## src/rtl/l1i_fill_ctrl.sv

```systemverilog
// L1 instruction-cache miss controller: round-robin arbitration of per-thread misses, one L2 fill in flight.
// Optional L1I_MISS_MERGE_EN also wakes every thread waiting on the line being filled.
module l1i_fill_ctrl #(
    parameter int NUM_THREADS     = 4,
    parameter int LINE_ADDR_WIDTH = 26,
    parameter int SET_WIDTH       = 4,
    parameter int NUM_WAYS        = 4,
    parameter int LINE_BITS       = 512
) (
    input  logic                                   clk,
    input  logic                                   reset,
    input  logic [NUM_THREADS-1:0]                 miss_valid,
    input  logic [NUM_THREADS*LINE_ADDR_WIDTH-1:0] miss_line_addr,
    output logic                                   l2_req_valid,
    input  logic                                   l2_req_ready,
    output logic [LINE_ADDR_WIDTH-1:0]             l2_req_addr,
    input  logic                                   l2_resp_valid,
    input  logic [LINE_BITS-1:0]                   l2_resp_data,
    input  logic [$clog2(NUM_WAYS)-1:0]            fill_victim_way,
    output logic                                   fill_en,
    output logic [$clog2(NUM_WAYS)-1:0]            fill_way,
    output logic [SET_WIDTH-1:0]                   fill_set,
    output logic [LINE_ADDR_WIDTH-SET_WIDTH-1:0]   fill_tag,
    output logic [LINE_BITS-1:0]                   fill_data,
    output logic [NUM_THREADS-1:0]                 wake_bitmap,
    output logic                                   busy
);

    localparam int TID_W = $clog2(NUM_THREADS);
    localparam int TAG_W = LINE_ADDR_WIDTH - SET_WIDTH;

    typedef enum logic [1:0] {
        S_IDLE = 2'd0,
        S_REQ  = 2'd1,
        S_WAIT = 2'd2,
        S_FILL = 2'd3
    } state_t;

    state_t                     state;
    state_t                     state_next;
    logic [TID_W-1:0]           rr_ptr;
    logic [TID_W-1:0]           grant_id;
    logic [LINE_ADDR_WIDTH-1:0] line_addr;
    logic [LINE_BITS-1:0]       line_data;
    logic [NUM_THREADS-1:0]     wake_mask;
    logic [NUM_THREADS-1:0]     eligible;
    logic                       grant_found;
    logic [TID_W-1:0]           grant_next;
    logic [TID_W-1:0]           scan_idx;

    assign eligible = miss_valid & ~wake_mask;

    // Search from rr_ptr upward; power-of-two thread count makes the wrap free.
    always_comb begin
        grant_found = 1'b0;
        grant_next  = rr_ptr;
        scan_idx    = rr_ptr;
        for (int i = 0; i < NUM_THREADS; i++) begin
            scan_idx = rr_ptr + TID_W'(i);
            if (!grant_found && eligible[scan_idx]) begin
                grant_found = 1'b1;
                grant_next  = scan_idx;
            end
        end
    end

    always_ff @(posedge clk) begin
        if (reset) begin
            state <= S_IDLE;
        end else begin
            state <= state_next;
        end
    end

    always_comb begin
        state_next = state;
        case (state)
            S_IDLE: if (grant_found)   state_next = S_REQ;
            S_REQ:  if (l2_req_ready)  state_next = S_WAIT;
            S_WAIT: if (l2_resp_valid) state_next = S_FILL;
            S_FILL:                    state_next = S_IDLE;
            default:                   state_next = S_IDLE;
        endcase
    end

    always_ff @(posedge clk) begin
        if (reset) begin
            rr_ptr    <= '0;
            grant_id  <= '0;
            line_addr <= '0;
            line_data <= '0;
            wake_mask <= '0;
        end else begin
            wake_mask <= wake_bitmap;
            if (state == S_IDLE && grant_found) begin
                grant_id  <= grant_next;
                line_addr <= miss_line_addr[grant_next*LINE_ADDR_WIDTH +: LINE_ADDR_WIDTH];
                rr_ptr    <= grant_next + TID_W'(1);
            end
            if (state == S_WAIT && l2_resp_valid) begin
                line_data <= l2_resp_data;
            end
        end
    end

    // Outputs are forced low while reset is held so a fill in progress is dropped without a wake.
    always_comb begin
        l2_req_valid = 1'b0;
        l2_req_addr  = '0;
        fill_en      = 1'b0;
        fill_way     = '0;
        fill_set     = '0;
        fill_tag     = '0;
        fill_data    = '0;
        wake_bitmap  = '0;
        busy         = 1'b0;
        if (!reset) begin
            busy = (state != S_IDLE);
            case (state)
                S_REQ: begin
                    l2_req_valid = 1'b1;
                    l2_req_addr  = line_addr;
                end
                S_FILL: begin
                    fill_en               = 1'b1;
                    fill_way              = fill_victim_way;
                    fill_set              = line_addr[SET_WIDTH-1:0];
                    fill_tag              = line_addr[LINE_ADDR_WIDTH-1:SET_WIDTH];
                    fill_data             = line_data;
                    wake_bitmap[grant_id] = 1'b1;
`ifdef L1I_MISS_MERGE_EN
                    for (int i = 0; i < NUM_THREADS; i++) begin
                        if (miss_valid[i] &&
                            miss_line_addr[i*LINE_ADDR_WIDTH +: LINE_ADDR_WIDTH] == line_addr) begin
                            wake_bitmap[i] = 1'b1;
                        end
                    end
`endif
                end
                default: begin
                end
            endcase
        end
    end

endmodule

```

## config.mk

```make
export PLATFORM = asap7
export DESIGN_NAME = l1i_fill_ctrl
export DESIGN_NICKNAME = d
export VERILOG_FILES = /design/src/rtl/l1i_fill_ctrl.sv
export SDC_FILE = /design/constraint.sdc
export NUM_CORES = 1
export LEC_CHECK = 0
export BUFFER_PORTS_ARGS = -buffer_cell BUFx2_ASAP7_75t_R
export CAP_MARGIN = 20
export CORE_AREA = 1.2 1.2 40.2 40.4
export CORNER = BC
export CTS_CLUSTER_DIAMETER = 25
export DETAILED_ROUTE_END_ITERATION = 8
export DIE_AREA = 0 0 41.4 41.6
export GPL_ROUTABILITY_DRIVEN = 0
export GPL_TIMING_DRIVEN = 0
export HOLD_SLACK_MARGIN = 15.0
export PLACE_DENSITY = 0.43
export SLEW_MARGIN = 10
export SYNTH_ARGS = -nofsm -noshare
export SYNTH_HDL_FRONTEND = slang
export SYNTH_SLANG_ARGS = --single-unit
```

## constraint.sdc

```tcl
# times in ps, capacitances in fF
create_clock -name clk -period 259 [get_ports clk]
set_clock_uncertainty 20 [all_clocks]
set_input_delay 25.9 -clock clk [delete_from_list [all_inputs] [get_ports clk]]
set_output_delay 25.9 -clock clk [all_outputs]
set_load 2 [all_outputs]
```

## asap7_excerpts/config.mk

```make
# Some lines of asap7/config.mk
# A value set with ?= is a default, which the design's own settings replace.
export DONT_USE_CELLS          = *x1p*_ASAP7* *xp*_ASAP7*
export DONT_USE_CELLS          += SDF* ICG*
export PLACE_DENSITY ?= 0.60
export MIN_ROUTING_LAYER       ?= M2
export MIN_CLK_ROUTING_LAYER   ?= M4
export MAX_ROUTING_LAYER       ?= M7
```

## asap7_excerpts/tech.lef

```lef
# Some lines of asap7/lef/asap7_tech_1x_201209.lef
LAYER M1
  TYPE ROUTING ;
  DIRECTION VERTICAL ;
  PITCH 0.036 ;
  WIDTH 0.018 ;
END M1
LAYER M2
  TYPE ROUTING ;
  DIRECTION HORIZONTAL ;
  WIDTH 0.018 ;
  PITCH 0.045 0.036 ;
END M2
LAYER M3
  TYPE ROUTING ;
  DIRECTION VERTICAL ;
  PITCH 0.036 ;
  WIDTH 0.018 ;
END M3
LAYER M4
  TYPE ROUTING ;
  DIRECTION HORIZONTAL ;
  PITCH 0.048 ;
  WIDTH 0.024 ;
END M4
LAYER M5
  TYPE ROUTING ;
  DIRECTION VERTICAL ;
  PITCH 0.048 ;
  WIDTH 0.024 ;
END M5
LAYER M6
  TYPE ROUTING ;
  DIRECTION HORIZONTAL ;
  PITCH 0.064 ;
  WIDTH 0.032 ;
END M6
LAYER M7
  TYPE ROUTING ;
  DIRECTION VERTICAL ;
  PITCH 0.064 ;
  WIDTH 0.032 ;
  TYPE ROUTING ;
  DIRECTION VERTICAL ;
END M7
# Some lines of asap7/lef/asap7sc7p5t_28_R_1x_220121a.lef
SITE asap7sc7p5t
  CLASS CORE ;
  SIZE 0.054 BY 0.270 ;
END asap7sc7p5t
```

## asap7_excerpts/setRC.tcl

```tcl
# Some lines of asap7/setRC.tcl
# Resistance in kohm and capacitance in fF, per um of wire. Final timing uses extracted values instead.
set_layer_rc -layer M2 -resistance 4.62311E-02 -capacitance 1.84542E-01
set_layer_rc -layer M3 -resistance 3.63251E-02 -capacitance 1.53955E-01
set_layer_rc -layer M4 -resistance 2.03083E-02 -capacitance 1.89434E-01
set_layer_rc -layer M5 -resistance 1.93005E-02 -capacitance 1.71593E-01
set_layer_rc -layer M6 -resistance 1.18619E-02 -capacitance 1.76146E-01
set_layer_rc -layer M7 -resistance 1.25311E-02 -capacitance 1.47030E-01
set_wire_rc -signal -resistance 3.23151E-02 -capacitance 1.73323E-01
set_wire_rc -clock -resistance 5.13971E-02 -capacitance 1.44549E-01
```

## asap7_excerpts/cells.lib

```liberty
/* Parts of the Liberty data used for synthesis and timing (excerpt, values as in the source). It
   holds, for a selection of cell families, the type with the most instances after synthesis of run
   1. It also covers part of the worst setup path after synthesis of run 1. Some of that path's arcs
   have their delay table, with only the index points near the path's slews and loads. The other
   tables are samples, cut to their first index points. Units and nominal conditions, the same in
   each file, are given once. Everything else is left out. */
/* asap7/lib/NLDM/asap7sc7p5t_INVBUF_RVT_FF_nldm_220122.lib.gz */
library (asap7sc7p5t_INVBUF_RVT_FF_nldm_211120) {
  delay_model : table_lookup;
  capacitive_load_unit (1,ff);
  leakage_power_unit : "1pW";
  time_unit : "1ps";
  voltage_unit : "1V";
  nom_temperature : 0;
  nom_voltage : 0.77;
  operating_conditions (PVT_0P77V_0C) {
    process : 1;
    temperature : 0;
    voltage : 0.77;
  }
  lu_table_template (delay_template_7x7_x1) {
    variable_1 : input_net_transition;
    variable_2 : total_output_net_capacitance;
  }
  cell (BUFx2_ASAP7_75t_R) {
    area : 0.0729;
    pin (Y) {
      direction : output;
      function : "A";
      timing () {
        related_pin : "A";
        timing_sense : positive_unate;
        timing_type : combinational;
        cell_rise (delay_template_7x7_x1) {
          index_1 ("20, 40, 80");
          index_2 ("2.88, 5.76, 11.52, 23.04");
          values ( \
            "19.4002, 23.4934, 31.2509, 46.5124", \
            "23.184, 27.2907, 35.1222, 50.3904", \
            "28.1015, 32.3042, 40.0777, 55.4388" \
          );
        }
      }
    }
    pin (A) {
      direction : input;
      capacitance : 0.577042;
    }
  }
  cell (INVx1_ASAP7_75t_R) {
    area : 0.04374;
    pin (Y) {
      direction : output;
      function : "!A";
      timing () {
        related_pin : "A";
        timing_sense : negative_unate;
        timing_type : combinational;
        cell_fall (delay_template_7x7_x1) {
          index_1 ("20, 40, 80");
          index_2 ("0.72, 1.44, 2.88");
          values ( \
            "7.4414, 10.1602, 14.3589", \
            "9.35102, 13.0167, 18.6943", \
            "11.6061, 16.525, 24.021" \
          );
        }
      }
    }
    pin (A) {
      direction : input;
      capacitance : 0.683716;
    }
  }
}
/* asap7/lib/NLDM/asap7sc7p5t_OA_RVT_FF_nldm_211120.lib.gz */
library (asap7sc7p5t_OA_RVT_FF_nldm_211120) {
  lu_table_template (delay_template_7x7_x1) {
    variable_1 : input_net_transition;
    variable_2 : total_output_net_capacitance;
  }
  power_lut_template (power_template_7x7_x1) {
    variable_1 : input_transition_time;
    variable_2 : total_output_net_capacitance;
  }
  cell (OA211x2_ASAP7_75t_R) {
    area : 0.11664;
    leakage_power () {
      value : 109.87;
    }
    pin (Y) {
      direction : output;
      function : "(A1 * B * C) + (A2 * B * C)";
      timing () {
        related_pin : "A2";
        timing_sense : positive_unate;
        timing_type : combinational;
        cell_rise (delay_template_7x7_x1) {
          index_1 ("10, 20, 40");
          index_2 ("1.44, 2.88");
          values ( \
            "20.1129, 22.9737", \
            "22.9453, 25.7867", \
            "27.1119, 30.025" \
          );
        }
      }
      internal_power () {
        related_pin : "C";
        when : "(!A1 * A2 * B)";
        rise_power (power_template_7x7_x1) {
          index_1 ("5, 10");
          index_2 ("1.44, 2.88, 5.76");
          values ( \
            "0.241871, 0.248194, 0.257926", \
            "0.239628, 0.245737, 0.255553" \
          );
        }
      }
    }
    pin (A1) {
      direction : input;
      capacitance : 0.541166;
    }
    pin (A2) {
      direction : input;
      capacitance : 0.570419;
    }
    pin (B) {
      direction : input;
      capacitance : 0.437017;
    }
    pin (C) {
      direction : input;
      capacitance : 0.447261;
    }
  }
}
/* asap7/lib/NLDM/asap7sc7p5t_SIMPLE_RVT_FF_nldm_211120.lib.gz */
library (asap7sc7p5t_SIMPLE_RVT_FF_nldm_250407) {
  lu_table_template (delay_template_7x7) {
    variable_1 : input_net_transition;
    variable_2 : total_output_net_capacitance;
  }
  cell (AND2x2_ASAP7_75t_R) {
    area : 0.08748;
    pin (Y) {
      direction : output;
      function : "(A * B)";
      timing () {
        related_pin : "A";
        timing_sense : positive_unate;
        timing_type : combinational;
        cell_fall (delay_template_7x7) {
          index_1 ("10, 20");
          index_2 ("1.44, 2.88");
          values ( \
            "16.4898, 18.7461", \
            "19.8157, 22.0731" \
          );
        }
      }
    }
    pin (A) {
      direction : input;
      capacitance : 0.565527;
    }
    pin (B) {
      direction : input;
      capacitance : 0.577011;
    }
  }
  cell (NAND2x1_ASAP7_75t_R) {
    area : 0.08748;
    cell_leakage_power : 73.0228;
    leakage_power () {
      value : 73.0228;
    }
    pin (Y) {
      direction : output;
      function : "(!A) + (!B)";
      timing () {
        related_pin : "B";
        timing_sense : negative_unate;
        timing_type : combinational;
        cell_rise (delay_template_7x7) {
          index_1 ("5, 10");
          index_2 ("1.44, 2.88, 5.76");
          values ( \
            "8.31209, 12.2772, 19.9626", \
            "9.91639, 13.8902, 21.6295" \
          );
        }
      }
    }
    pin (A) {
      direction : input;
      capacitance : 1.07898;
    }
    pin (B) {
      direction : input;
      capacitance : 1.08055;
    }
  }
  cell (NOR2x1_ASAP7_75t_R) {
    area : 0.08748;
    cell_leakage_power : 45.8729;
    leakage_power () {
      value : 45.8729;
    }
    pin (Y) {
      direction : output;
      function : "(!A * !B)";
    }
    pin (A) {
      direction : input;
      capacitance : 1.08944;
    }
    pin (B) {
      direction : input;
      capacitance : 1.10419;
    }
  }
}
/* asap7/lib/NLDM/asap7sc7p5t_SEQ_RVT_FF_nldm_220123.lib */
library (asap7sc7p5t_SEQ_RVT_FF_nldm_220123) {
  lu_table_template (delay_template_7x7) {
    variable_1 : input_net_transition;
    variable_2 : total_output_net_capacitance;
  }
  power_lut_template (passive_power_template_7x1) {
    variable_1 : input_transition_time;
  }
  cell (DFFHQNx1_ASAP7_75t_R) {
    area : 0.2916;
    leakage_power () {
      value : 150.698;
    }
    pin (QN) {
      direction : output;
      function : "IQN";
      timing () {
        related_pin : "CLK";
        timing_sense : non_unate;
        timing_type : rising_edge;
        cell_rise (delay_template_7x7) {
          index_1 ("5, 10");
          index_2 ("2.88, 5.76");
          values ( \
            "42.5329, 51.6495", \
            "44.0722, 53.2093" \
          );
        }
      }
    }
    pin (CLK) {
      direction : input;
      capacitance : 0.52201;
      internal_power () {
        when : "(!D * !QN)";
        fall_power (passive_power_template_7x1) {
          index_1 ("5, 10");
          values ( \
            "0.729938, 0.724046" \
          );
        }
      }
    }
    pin (D) {
      direction : input;
      capacitance : 0.62135;
    }
    ff (IQN,IQNN) {
      clocked_on : "CLK";
      next_state : "!D";
    }
  }
}
```

Word-level counts from Yosys, hierarchy flattened

Index checks and enable logic that the tools add are counted.

Register bits: 548
Bits in latches: 0
RAM bits: 0
ROM bits: 0
Logic and storage cells: 76
Memories kept: 0

Add/sub/neg operators: 4
Multiply operators: 1
Divide/modulo/power cells: 0
Order comparisons: 6
Eq/ne operators: 6
Shift-type cells: 1
Mux-type cells: 38
Bitwise logic cells: 2
Reductions and logical operators: 12

Operators with widths:

| kind                | number |
|---|---|
| $mux 512            | 2 |
| $shiftx 104x8->26   | 1 |
| $mux 26             | 2 |
| $mux 22             | 2 |
| $mux 2              | 8 |
| $mux 4              | 4 |
| $lt 2x3->1 const B  | 5 |
| $mux 1              | 14 |
| $bmux 1 s2          | 4 |
| $pmux 2 s4          | 1 |
| $logic_and 1x1->1   | 6 |
| $mul 2x4->6 const B | 1 |
| $ne 2x2->1 const B  | 3 |
| $add 2x1->2 const B | 2 |
| $add 2x2->2 const B | 2 |
| $and 4x4->4         | 1 |
| $eq 2x2->1 const B  | 2 |
| $not 4->4           | 1 |
| $logic_not 1->1     | 3 |
| $reduce_and 3->1    | 1 |
| $demux 1 s2         | 1 |
| $eq 2x1->1 const B  | 1 |
| $ge 2x1->1 const B  | 1 |
| $logic_not 2->1     | 1 |
| $reduce_bool 2->1   | 1 |

Depth between registers and ports, before layout

Gate-level depths: netlist of run 1.

Depth in word-level cells: 16
Depth in mapped cells: 9
Depth with buffers taken out: 6

Worst setup path before layout of run 1

Ideal clock, no wire load.

Kind: reg-to-reg
Start: reg state[1]
End: reg line_data[371]
Library setup time: 15.2 ps
Arrival time: 189.8 ps
Data required time: 223.8 ps
Slack: 34.0 ps
Cell stages (with the launch flop): 8
Clock period less this slack: 225.0 ps
Path through: DFFHQNx1 INVx1 AND2x2 NAND2x1 BUFx2 BUFx2 BUFx2 OA211x2

Word-level cells in the longest chain between the ends: 2

RTL lines:

| item                     | line | source |
|---|---|---|
| start: declaration       | 39   | `state_t state;` |
| start signal: assignment | 71   | `state <= state_next;` |
| $eq 2x2->1               | 100  | `if (state == S_WAIT && l2_resp_valid) begin` |
| $logic_and 1x1->1        | 100  |  |
| end signal: assignment   | 101  | `line_data <= l2_resp_data;` |
| end: declaration         | 44   | `logic [LINE_BITS-1:0] line_data;` |

Every way passes these cells.
A chain may end at the register's enable or synchronous reset.

Final worst setup path of run 1

Start: reg state[1]
End: out fill_data[141]

Word-level cells in the longest chain between the ends: 3

RTL lines:

| item             | line | source |
|---|---|---|
| $eq 2x2->1       | 119  | `case (state)` |
| $mux 512         | 119  |  |
| $mux 512         | 117  | `if (!reset) begin` |
| end: declaration | 24   | `output logic [LINE_BITS-1:0] fill_data,` |

Every way passes these cells.

Use of the excerpt's cells after synthesis of run 1

Cells by type:

| library cell                  | number | area of all instances (µm²) |
|---|---|---|
| NOR2x1                        | 618    | 54.063 |
| DFFHQNx1                      | 548    | 159.797 |
| NAND2x1                       | 518    | 45.315 |
| OA211x2                       | 515    | 60.070 |
| BUFx2                         | 245    | 17.860 |
| INVx1                         | 87     | 3.805 |
| AND2x2                        | 34     | 2.974 |
| types not in the excerpt (20) | 123    | 13.764 |
| total                         | 2688   | 357.647 |

Worst setup path after synthesis of run 1, arc by arc

Ideal clock, no wire load.

Kind: reg-to-reg
Clock arrival at the launching flip-flop: 0.0 ps

Arcs:

| library cell | pins    | transitions | input transition (ps) | fanout | output load (fF) | arc delay (ps) |
|---|---|---|---|---|---|---|
| DFFHQNx1     | CLK->QN | rise->rise  | 0.0                   | 4      | 3.07             | 41.6 |
| INVx1        | A->Y    | rise->fall  | 27.0                  | 3      | 1.84             | 12.5 |
| AND2x2       | A->Y    | fall->fall  | 15.3                  | 2      | 1.70             | 18.7 |
| NAND2x1      | B->Y    | fall->rise  | 8.5                   | 8      | 4.62             | 18.1 |
| BUFx2        | A->Y    | rise->rise  | 32.3                  | 10     | 5.77             | 25.8 |
| BUFx2        | A->Y    | rise->rise  | 20.5                  | 10     | 8.28             | 27.0 |
| BUFx2        | A->Y    | rise->rise  | 27.5                  | 10     | 5.70             | 24.8 |
| OA211x2      | A2->Y   | rise->rise  | 20.2                  | 1      | 0.62             | 21.4 |

Arrival time: 189.8 ps
Data required time: 223.8 ps
Slack: 34.0 ps

==> results.md, run 1 <==
* Slew at the pin with the worst max-slew slack at 57.8 ps
* Post-layout nets at 6,482
* Place WS at -62.9 ps
* Internal at roughly 0.0061 W
* Minimum clock period at 318 ps
* Failing checks: hold timing, setup timing
* CTS H-tree lvls at 2
* Setup TNS at -27,354 ps
* Die width at 41.4 um
* Most frequent cells in the layout: BUFx2 (3,249), NOR2x1 (598), DFFHQNx1 (546)
* Worst hold path type: input pin to flip-flop
* Syn-to-layout area delta at 74.2%
* Peak supply drop at 5.74 mV
* Detailed Route WL at roughly 18,000 um
* Final hold slack at -28.4 ps
* Type of origin of the critical path: flip-flop
* CTS tree: done
* Status: complete, but fails checks
* Max-slew violations at 0
* Worst slew margin at 81.9%
* RSZ-0062 raised after global routing: yes
* Reg2reg start: state[1]
* Unique masters post-synth at 27
* CTS clk-pin slew, worst paths at 14 ps
* Worst Path Arrival at 272 ps
* Share of layout cells above drive strength 1 at between 60% and 70%
* Final hold viol count at 338
* Via count at 39,700
* Syn nets at 3,314
* Layout Utilization at 41.1%
* First-pass GRT wire length at between 20,000 and 25,000 um
* Vias in the first global route at roughly 33,000
* DRC at 0
* Final setup violation count at between 500 and 600
* Sw Ratio at approximately 26%
* Total clock sinks at approximately 550
* CTS Buf Count at 35
* Crit-path max FO at 10
* Largest net degree at the start of global routing at 23
* Worst path required time at 213 ps
* Grt ovf at 0
* Initial DRC Count at 579
* WL per Instance at 2.84 um
* Final WS setup at -58.7 ps
* HP Start: miss_line_addr[61]
* Post-synthesis cell count at 2,688
* CTS Root Cell: BUFx8
* Clock Power Share at 35.2%
* TritonRoute pass-1 iters at 5
* Pwr per Cell Area at 13,100 nW/um2
* N_diodes at 0
* DR vias/cell at around 6.4
* Mapped Area at ~360 um2
* Number of port buffers at 1,197
* Row count at 144
* Switching pwr at approximately 0.0021 W
* Crit. End Element: primary output
* Initial Util at between 20% and 30%
* Hpwl dp at 13,700 um
* Number of routed nets with antenna violations at 0
* Yosys Warn Count at 1
* GRT Util Overall at about 11%
* Gate power share at between 20% and 30%
* Final Power at ~0.0082 W
* Leak at 401 nW
* Max_cap viols at 0
* Seq/Total Area, Yosys at 44.7%
* Part of the power in registers at 43.9%
* Synth Register Bits at 548
* Die height at 41.6 um
* Avg Cell Area, Syn at 0.133 um2
* Clock Tree Buf Depth at 3
* Top-level I/O count at between 1,000 and 1,500
* Commonest non-fill, non-tap cell in the layout: BUFx2
* Clock Latency Late Sink at 76 ps
* Critical path type: flip-flop to primary output
* Die area at 1720 um2
* Worst Setup SP: state[1]
* Core area at 1510 um2
* Max Fclk at 3150 MHz
* Tcrit/Tclk final at 123%
[stage by stage]
| step | std cells | instance area (um2) |
|---|---|---|
| 2_1_floorplan | 2688 | 358 |
| 3_5_place_dp | 4246 | 455 |
| 5_1_grt | 6241 | 623 |
| 6_report | 6241 | 623 |
| 3_3_place_gp | 4246 | 455 |
| 4_1_cts | 5185 | 541 |
[area by class of cell]
class | instances | area, um2
plain buffers | 253 | 25.7
clock buffers | 58 | 14.8
clock inverters | 3 | 0.510
fillers | 8070 | 891
inverters | 87 | 3.81
multi-input cells | 1800 | 176
flip-flops and latches | 548 | 160
well taps | 361 | 10.5
repair buffers | 3131 | 231
[metal layers]
layer | GRT usage [%] | vias up | wire, um
M7 | 0 | - | 0
M6 | 0 | 0 | 0
M5 | 4.94 | 6 | 1190
M4 | 7.52 | 736 | 2430
M3 | 20.6 | 2608 | 7760
M2 | 23.1 | 21000 | 6360
M1 | - | 15300 | -
[synth_stat cells (all sizes together)]
cell,n,share of area [%]
AOI21,1,0.033
AND2,34,0.83
NOR2,618,15
INV,87,1.1
AND3,12,0.30
AO22,1,0.037
OR3,3,0.073
NAND2,518,13
OAI21,1,0.033
DFFHQN,548,45
NAND3,2,0.090
NOR3,1,0.045
AO31,1,0.065
AOI22,1,0.041
AO32,4,0.13
OA21,29,0.83
AO221,27,1.1
AO21,29,0.71
BUF,253,5.3
OR2,2,0.049
XNOR2,1,0.045
OA211,515,17
[cell families (layout without fill, tap and decap cells)]
family	count (synthesis)	in the layout	synth area share, %
compound gates	609	609	19.8
xor+xnor	1	1	0.0448
buf+inv	340	3532	6.33
flops	548	548	44.7
simple gates	1190	1190	29.2
[state kept, by name (all words and copies together), names as in the netlist]
register	count
grant_id	2
line_addr	26
line_data	512
rr_ptr	2
state	2
wake_mask	4
[what timing repair did]
item	CTS	global route
gates cloned	7	7
pin swaps	1	2
setup buffers	5	8
hold endpoints to repair	545	544
setup endpoints to repair	1085	1085
hold buffers	866	1041
gates resized for setup	210	95
[power by group through the flow]
| stage | Sequential (W) | Combinational, W | Clock [W] |
|---|---|---|---|
| floorplan | 0.00367 | 0.000679 | 0 |
| global placement | 0.00369 | 0.00102 | 0 |
| detailed placement | 0.00369 | 0.00102 | 0 |
| CTS | 0.00359 | 0.00134 | 0.00291 |
| global route | 0.00359 | 0.00178 | 0.00300 |
| finish | 0.00359 | 0.00170 | 0.00288 |
[worst paths after layout]
kind / slack [ps] / to / cells after the start
worst min-delay path: -28 / line_addr[9] / 5
worst max register to register: -1 / line_data[19] / 8
worst max-delay path: -59 / fill_data[141] / 7
worst min register to register: 26 / wake_mask[1] / 1
[critical path, cell delays in order, from the launching register on]
cell,delay (ps)
DFFHQNx2,49
OR3x1,26
BUFx6f,15
BUFx6f,18
BUFx6f,18
BUFx6f,21
NOR2x1,13
BUFx2,19
(Power assumes the default switching activity.)
==> run 2, diff against run 1 <==
--- a/constraint.sdc
+++ b/constraint.sdc
@@ -4,3 +4,3 @@
 set_input_delay 25.9 -clock clk [delete_from_list [all_inputs] [get_ports clk]]
 set_output_delay 25.9 -clock clk [all_outputs]
-set_load 2 [all_outputs]
+set_load 0.5 [all_outputs]
==> results.md, run 2 (synthesis gave the netlist of run 1 again) <==
* WL per Instance at 2.84 um (about the same)
* GRT M2 Usage at 23.2% (+0.11 points)
* N_diodes at 0 (unchanged)
* Status: complete, but fails checks
* CTS clk-pin slew, worst paths at 14 ps (about the same)
* Worst Path Arrival at 271 ps (about the same)
* Setup TNS at -25,875 ps (+1479 ps)
* Final hold viol count at 335 (-0.89%)
* Detailed Route WL at 17,800 um (+0.12%)
* Initial Util at 23.6% (unchanged)
* Share of layout cells above drive strength 1 at 69.3% (+0.40 points)
* Hpwl dp at 13,700 um (unchanged)
* CTS Root Cell: BUFx8
* Peak supply drop at 5.82 mV (+1.4%)
* Post-route cell area at 625 um2 (+0.31%)
* Area of the multi-input gates at 178 um2 (+0.73%)
* Worst path required time at 213 ps (about the same)
* CTS H-tree lvls at 2 (unchanged)
* Crit. End Element: primary output
* Worst slew margin at 82.0% (about the same)
* Commonest non-fill, non-tap cell in the layout: BUFx2
* M4 usage at 7.43% (-0.082 points)
* Most frequent cells in the layout: BUFx2 (3,241), NOR2x1 (576), DFFHQNx1 (546)
* CTS Buf Count at 35 (unchanged)
* Clock Latency Late Sink at 76 ps (about the same)
* DRC at 0 (unchanged)
* Via count at 39,800 (+0.41%)
* Number of port buffers at 1,197 (unchanged)
* Finished Layout Cells at 6,245 (+0.064%)
* Type of origin of the critical path: flip-flop
* Slew at the pin with the worst max-slew slack at 57.7 ps (-0.102 ps)
* Crit-path max FO at 14 (+4)
* Syn-to-layout area delta at 74.7%
* First-pass GRT wire length at 22,900 um (about the same)
* RSZ-0062 raised after global routing: yes
* Row count at 144 (unchanged)
* Final Power at 0.00817 W (about the same)
* Largest Register: line_data
* DP Area at 455 um2 (unchanged)
* TritonRoute pass-1 iters at 7 (+2)
* Largest net degree at the start of global routing at 23 (unchanged)
* Die area at 1720 um2 (unchanged)
* Max Fclk at 3150 MHz (+0.21%)
* Vias in the first global route at 32,500 (-0.058%)
* Grt ovf at 0 (unchanged)
* Tcrit/Tclk final at 122% (-0.25 points)
* Final hold slack at -29.1 ps (-0.736 ps)
* Pwr per Cell Area at 13,100 nW/um2 (-0.33%)
* Max-slew violations at 0 (unchanged)
* Die height at 41.6 um (unchanged)
* Critical path type: flip-flop to primary output
* Max_cap viols at 0 (unchanged)
* DR vias/cell at 6.38 (+0.34%)
* Initial DRC Count at 571 (-1.4%)
* Global route hottest layer: M2
* Total clock sinks at 548 (unchanged)
* Worst hold path type: input pin to flip-flop
* Final-layout fill cell count at 8,077 (+0.087%)
* Final setup violation count at 691 (+20%)
* Die width at 41.4 um (unchanged)
* GRT Util Overall at 11.4% (+0.012 points)
* GR Util M3 at 20.6% (about the same)
* CTS tree: done
* DP Cell Count at 4,246 (unchanged)
* Failing checks: hold timing, setup timing
* Final WS setup at -58.1 ps (+0.659 ps)
* Core area at 1510 um2 (unchanged)
* Sequential cell area at 160 um2 (unchanged)
* Leak at 402 nW (+0.36%)
* Clock Tree Buf Depth at 3 (unchanged)
* Max FFs per register at 512 (unchanged)
* Number of routed nets with antenna violations at 0 (unchanged)
* Minimum clock period at 317 ps (-0.659 ps)
* Largest registers: line_data (512), line_addr (26), wake_mask (4)
* Post-layout nets at 6,486 (+0.062%)
* Top-level I/O count at 1,199 (unchanged)
==> run 2: changes by cell type in the layout (fill, tap and decap cells not counted), sizes merged <==
cell and delta:
BUF +4
==> run 2: final timing paths <==
check | startpoint | endpoint | slack [ps] | cells past startpoint
setup / recovery | state[1] | fill_data[167] | -58 | 8
hold / removal | miss_line_addr[73] | line_addr[21] | -29 | 5
setup reg to reg | state[1] | line_data[213] | -8 | 7
hold reg to reg | grant_id[1] | wake_mask[1] | 26 | 1
==> run 2: repair_timing <==
item / in CTS / in global routing
endpoints found under the setup margin: 1085 / 881
setup buffers: 6 / 8
hold endpoints to repair: 545 / 544
cloned: 7 / 7
hold buffers: 866 / 1044
pin swaps: 1 / 1
resized for setup: 209 / 128
==> run 2: critical path, stage by stage (launching register included) <==
cell and delay [ps]:
DFFHQNx2 49, OR3x1 26, BUFx6f 15, BUFx6f 19
BUFx12f 17, BUFx6f 17, BUFx12f 13, NOR2x1 7
BUFx3 15
==> run 2: per-stage QoR <==
stage	utilization, %	worst slack, ps
final	41.3	-58.1
after global routing	41.3	-76.3
after CTS	35.8	-70.1
after detailed placement	30.1	-62.9
after global placement	30.1	-61.1
after floorplan	-	34.0
==> run 2: power by group <==
group          total, W  internal (W)  switching, W
Clock           0.00288       0.00160       0.00128
Sequential      0.00359       0.00344      0.000152
Combinational   0.00170       0.00104      0.000663
Total           0.00817       0.00607       0.00210
==> run 2: metal layers <==
metal	routed length [um]	part of all wire, %	vias up
M7	0	0	-
M6	0	0	0
M5	1190	6.7	6
M4	2420	14	752
M3	7780	44	2634
M2	6380	36	21200
M1	-	-	15300
==> run 2: area by class of cell <==
class | count | share of cell area (%)
multi-input cells | 1800 | 28.4
well taps | 361 | 1.68
clock buffers | 58 | 2.37
inverters | 87 | 0.609
flip-flops and latches | 548 | 25.6
plain buffers | 253 | 4.12
repair buffers | 3135 | 37.1
clock inverters | 3 | 0.0817
==> run 3, diff against run 2 <==
Settings changed: CORE_AREA 1.2 1.2 40.2 40.4 to 1 1 40 40.2, DIE_AREA 0 0 41.4 41.6 to 0 0 41 41.2, PLACE_DENSITY 0.43 to 0.56, SLEW_MARGIN 10 to 20.
==> results.md, run 3 (synthesis gave the netlist of run 1 again) <==
* Critical path type: flip-flop to primary output
* Share of layout cells above drive strength 1 at 68.6% (-0.75 points)
* Slew at the pin with the worst max-slew slack at 74.9 ps (+17.2 ps)
* DR vias/cell at 6.50 (+1.9%)
* Detailed Route WL at 17,200 um (-3.3%)
* Failing checks: hold timing, setup timing
* Die height at 41.2 um (-0.96%)
* CTS clk-pin slew, worst paths at 14 ps (about the same)
* N_diodes at 0 (unchanged)
* Grt ovf at 0 (unchanged)
* TritonRoute pass-1 iters at 5 (-2)
* GRT Util Overall at 10.8% (-0.53 points)
* Largest registers: line_data (512), line_addr (26), wake_mask (4)
* CTS H-tree lvls at 2 (unchanged)
* Total clock sinks at 548 (unchanged)
* Initial DRC Count at 644 (+13%)
* Leak at 392 nW (-2.5%)
* Peak supply drop at 6.75 mV (+16%)
* Worst Path Arrival at 255 ps (-17 ps)
* Crit. End Element: primary output
* Final setup violation count at 699 (+1.2%)
* Initial Util at 23.6% (unchanged)
* DRC at 0 (unchanged)
* Vias in the first global route at 32,700 (+0.54%)
* Number of routed nets with antenna violations at 0 (unchanged)
* Finished Layout Cells at 6,228 (-0.27%)
* Top-level I/O count at 1,199 (unchanged)
* Part of the power in registers at 44.5% (+0.6 points)
* CTS tree: done
* Final WS setup at -41.4 ps (+16.6 ps)
* Worst hold path type: input pin to flip-flop
* Row count at 144 (unchanged)
* DR WL M3 at 7760 um (-0.27%)
* Max Fclk at 3330 MHz (+5.5%)
* Clock Tree Buf Depth at 3 (unchanged)
* CTS Root Cell: BUFx8
* WL per Instance at 2.76 um (-3.0%)
* Max FFs per register at 512 (unchanged)
* Commonest non-fill, non-tap cell in the layout: BUFx2
* Die width at 41 um (-0.97%)
* Clock Power Share at 34.4% (-0.8 points)
* Syn-to-layout area delta at 72.8%
* Max-slew violations at 0 (unchanged)
* Pwr per Cell Area at 13,000 nW/um2 (-0.41%)
* Place WS at -52.7 ps (+10.2 ps)
* Largest Register: line_data
* M2 WL at 5580 um (-13%)
* Core area at 1510 um2 (unchanged)
* Status: complete, but fails checks
* Gate power share at 21.1% (+0.3 points)
* Clock Latency Late Sink at 73 ps (-4 ps)
* Post-layout nets at 6,469 (-0.26%)
* Most frequent cells in the layout: BUFx2 (3,266), NOR2x1 (614), DFFHQNx1 (547)
* Final hold slack at -30.0 ps (-0.888 ps)
* Minimum clock period at 300 ps (-16.6 ps)
* Crit-path max FO at 10 (-4)
* Number of port buffers at 1,197 (unchanged)
* Final hold viol count at 337 (+0.60%)
* Type of origin of the critical path: flip-flop
* Tcrit/Tclk final at 116% (-6.4 points)
* Routed length on M4 at 2600 um (+7.5%)
* Max_cap viols at 0 (unchanged)
* Internal at 0.00593 W (-2.4%)
* RSZ-0062 raised after global routing: yes
* Via count at 40,500 (+1.6%)
* DP Cell Count at 4,246 (unchanged)
* Die area at 1690 um2 (-1.9%)
* Largest net degree at the start of global routing at 24 (+4.3%)
* Switching pwr at 0.00212 W (+1.0%)
* DP Area at 455 um2 (unchanged)
* Hpwl dp at 12,800 um (-6.5%)
* First-pass GRT wire length at 21,800 um (-4.8%)
* Post-route cell area at 618 um2 (-1.1%)
* Worst path required time at 213 ps (about the same)
* Final-layout fill cell count at 7,028 (-13%)
* Worst slew margin at 76.6% (-5.4 points)
* CTS Buf Count at 34 (-2.9%)
* Sw Ratio at 26.3% (+0.66 points)
run 3: changes by cell type in the layout (fill, tap and decap cells not counted), moves of 2 or more:
cell     before   now
INVx3         1     3
NOR2x1      576   614
BUFx2      3241  3266
INVx8         0     2
BUFx3        56    38
INVx5         0     2
NOR2x2       42     4
BUFx4f       25    16
BUFx16f      32    30
BUFx12f      29    19
BUFx6f       48    38
run 3: metal layers:
layer / vias to the layer above / share of wire (%) / track usage, %
M1: 15300 / - / -
M2: 21000 / 32 / 21.6
M3: 3333 / 45 / 20.1
M4: 838 / 15 / 6.78
M5: 10 / 7.2 / 5.18
M6: 4 / 0.029 / 0
M7: - / 0.081 / 0
run 3: timing repair:
action | in CTS | in global routing
endpoints found under the hold margin | 545 | 545
hold buffers | 864 | 1040
setup buffers | 6 | 8
gates cloned | 3 | 2
pin swaps | 0 | 0
endpoints found under the setup margin | 1085 | 1071
resized for setup | 188 | 42
run 3: power groups by stage:
stage / sequential (W) / clock (W) / combinational (W)
6_report: 0.00358 / 0.00276 / 0.00170
5_1_grt: 0.00358 / 0.00287 / 0.00177
4_1_cts: 0.00358 / 0.00279 / 0.00133
3_5_place_dp: 0.00369 / 0 / 0.00101
3_3_place_gp: 0.00369 / 0 / 0.00101
2_1_floorplan: 0.00367 / 0 / 0.000672
run 3: final cells by class:
| cell class | instances | area (um2) | share of cell area (%) |
|---|---|---|---|
| sequential | 548 | 160 | 25.9 |
| tap | 361 | 10.5 | 1.70 |
| multi-input combinational | 1800 | 176 | 28.4 |
| buffer | 252 | 24.8 | 4.02 |
| inverter | 87 | 3.81 | 0.616 |
| clock buffer | 49 | 13.1 | 2.13 |
| timing repair buffer | 3120 | 229 | 37.0 |
| clock inverter | 11 | 1.82 | 0.295 |
run 3: metrics by stage:
stage                     utilization [%]  TNS (ps)  power, W
after floorplan                         -         0   0.00434
after global placement               30.1    -14849   0.00469
after detailed placement             30.1    -15551   0.00469
after CTS                            35.7    -28810   0.00770
after global routing                 40.8    -31961   0.00822
final                                40.8    -16780   0.00804
run 3: critical path, cell delays in order (launching register included):
cell	delay, ps
DFFHQNx2	45
OR3x1	25
BUFx6f	17
BUFx12f	17
BUFx12f	20
BUFx12f	15
NOR2x2	9
BUFx3	14
run 3: worst paths after layout:
| path | slack (ps) | to | cells past startpoint | start |
|---|---|---|---|---|
| max | -41 | fill_data[172] | 7 | state[0] |
| min | -30 | rr_ptr[0] | 3 | reset |
| max reg2reg | -12 | line_data[278] | 8 | state[0] |
| min reg2reg | 26 | wake_mask[1] | 1 | grant_id[1] |
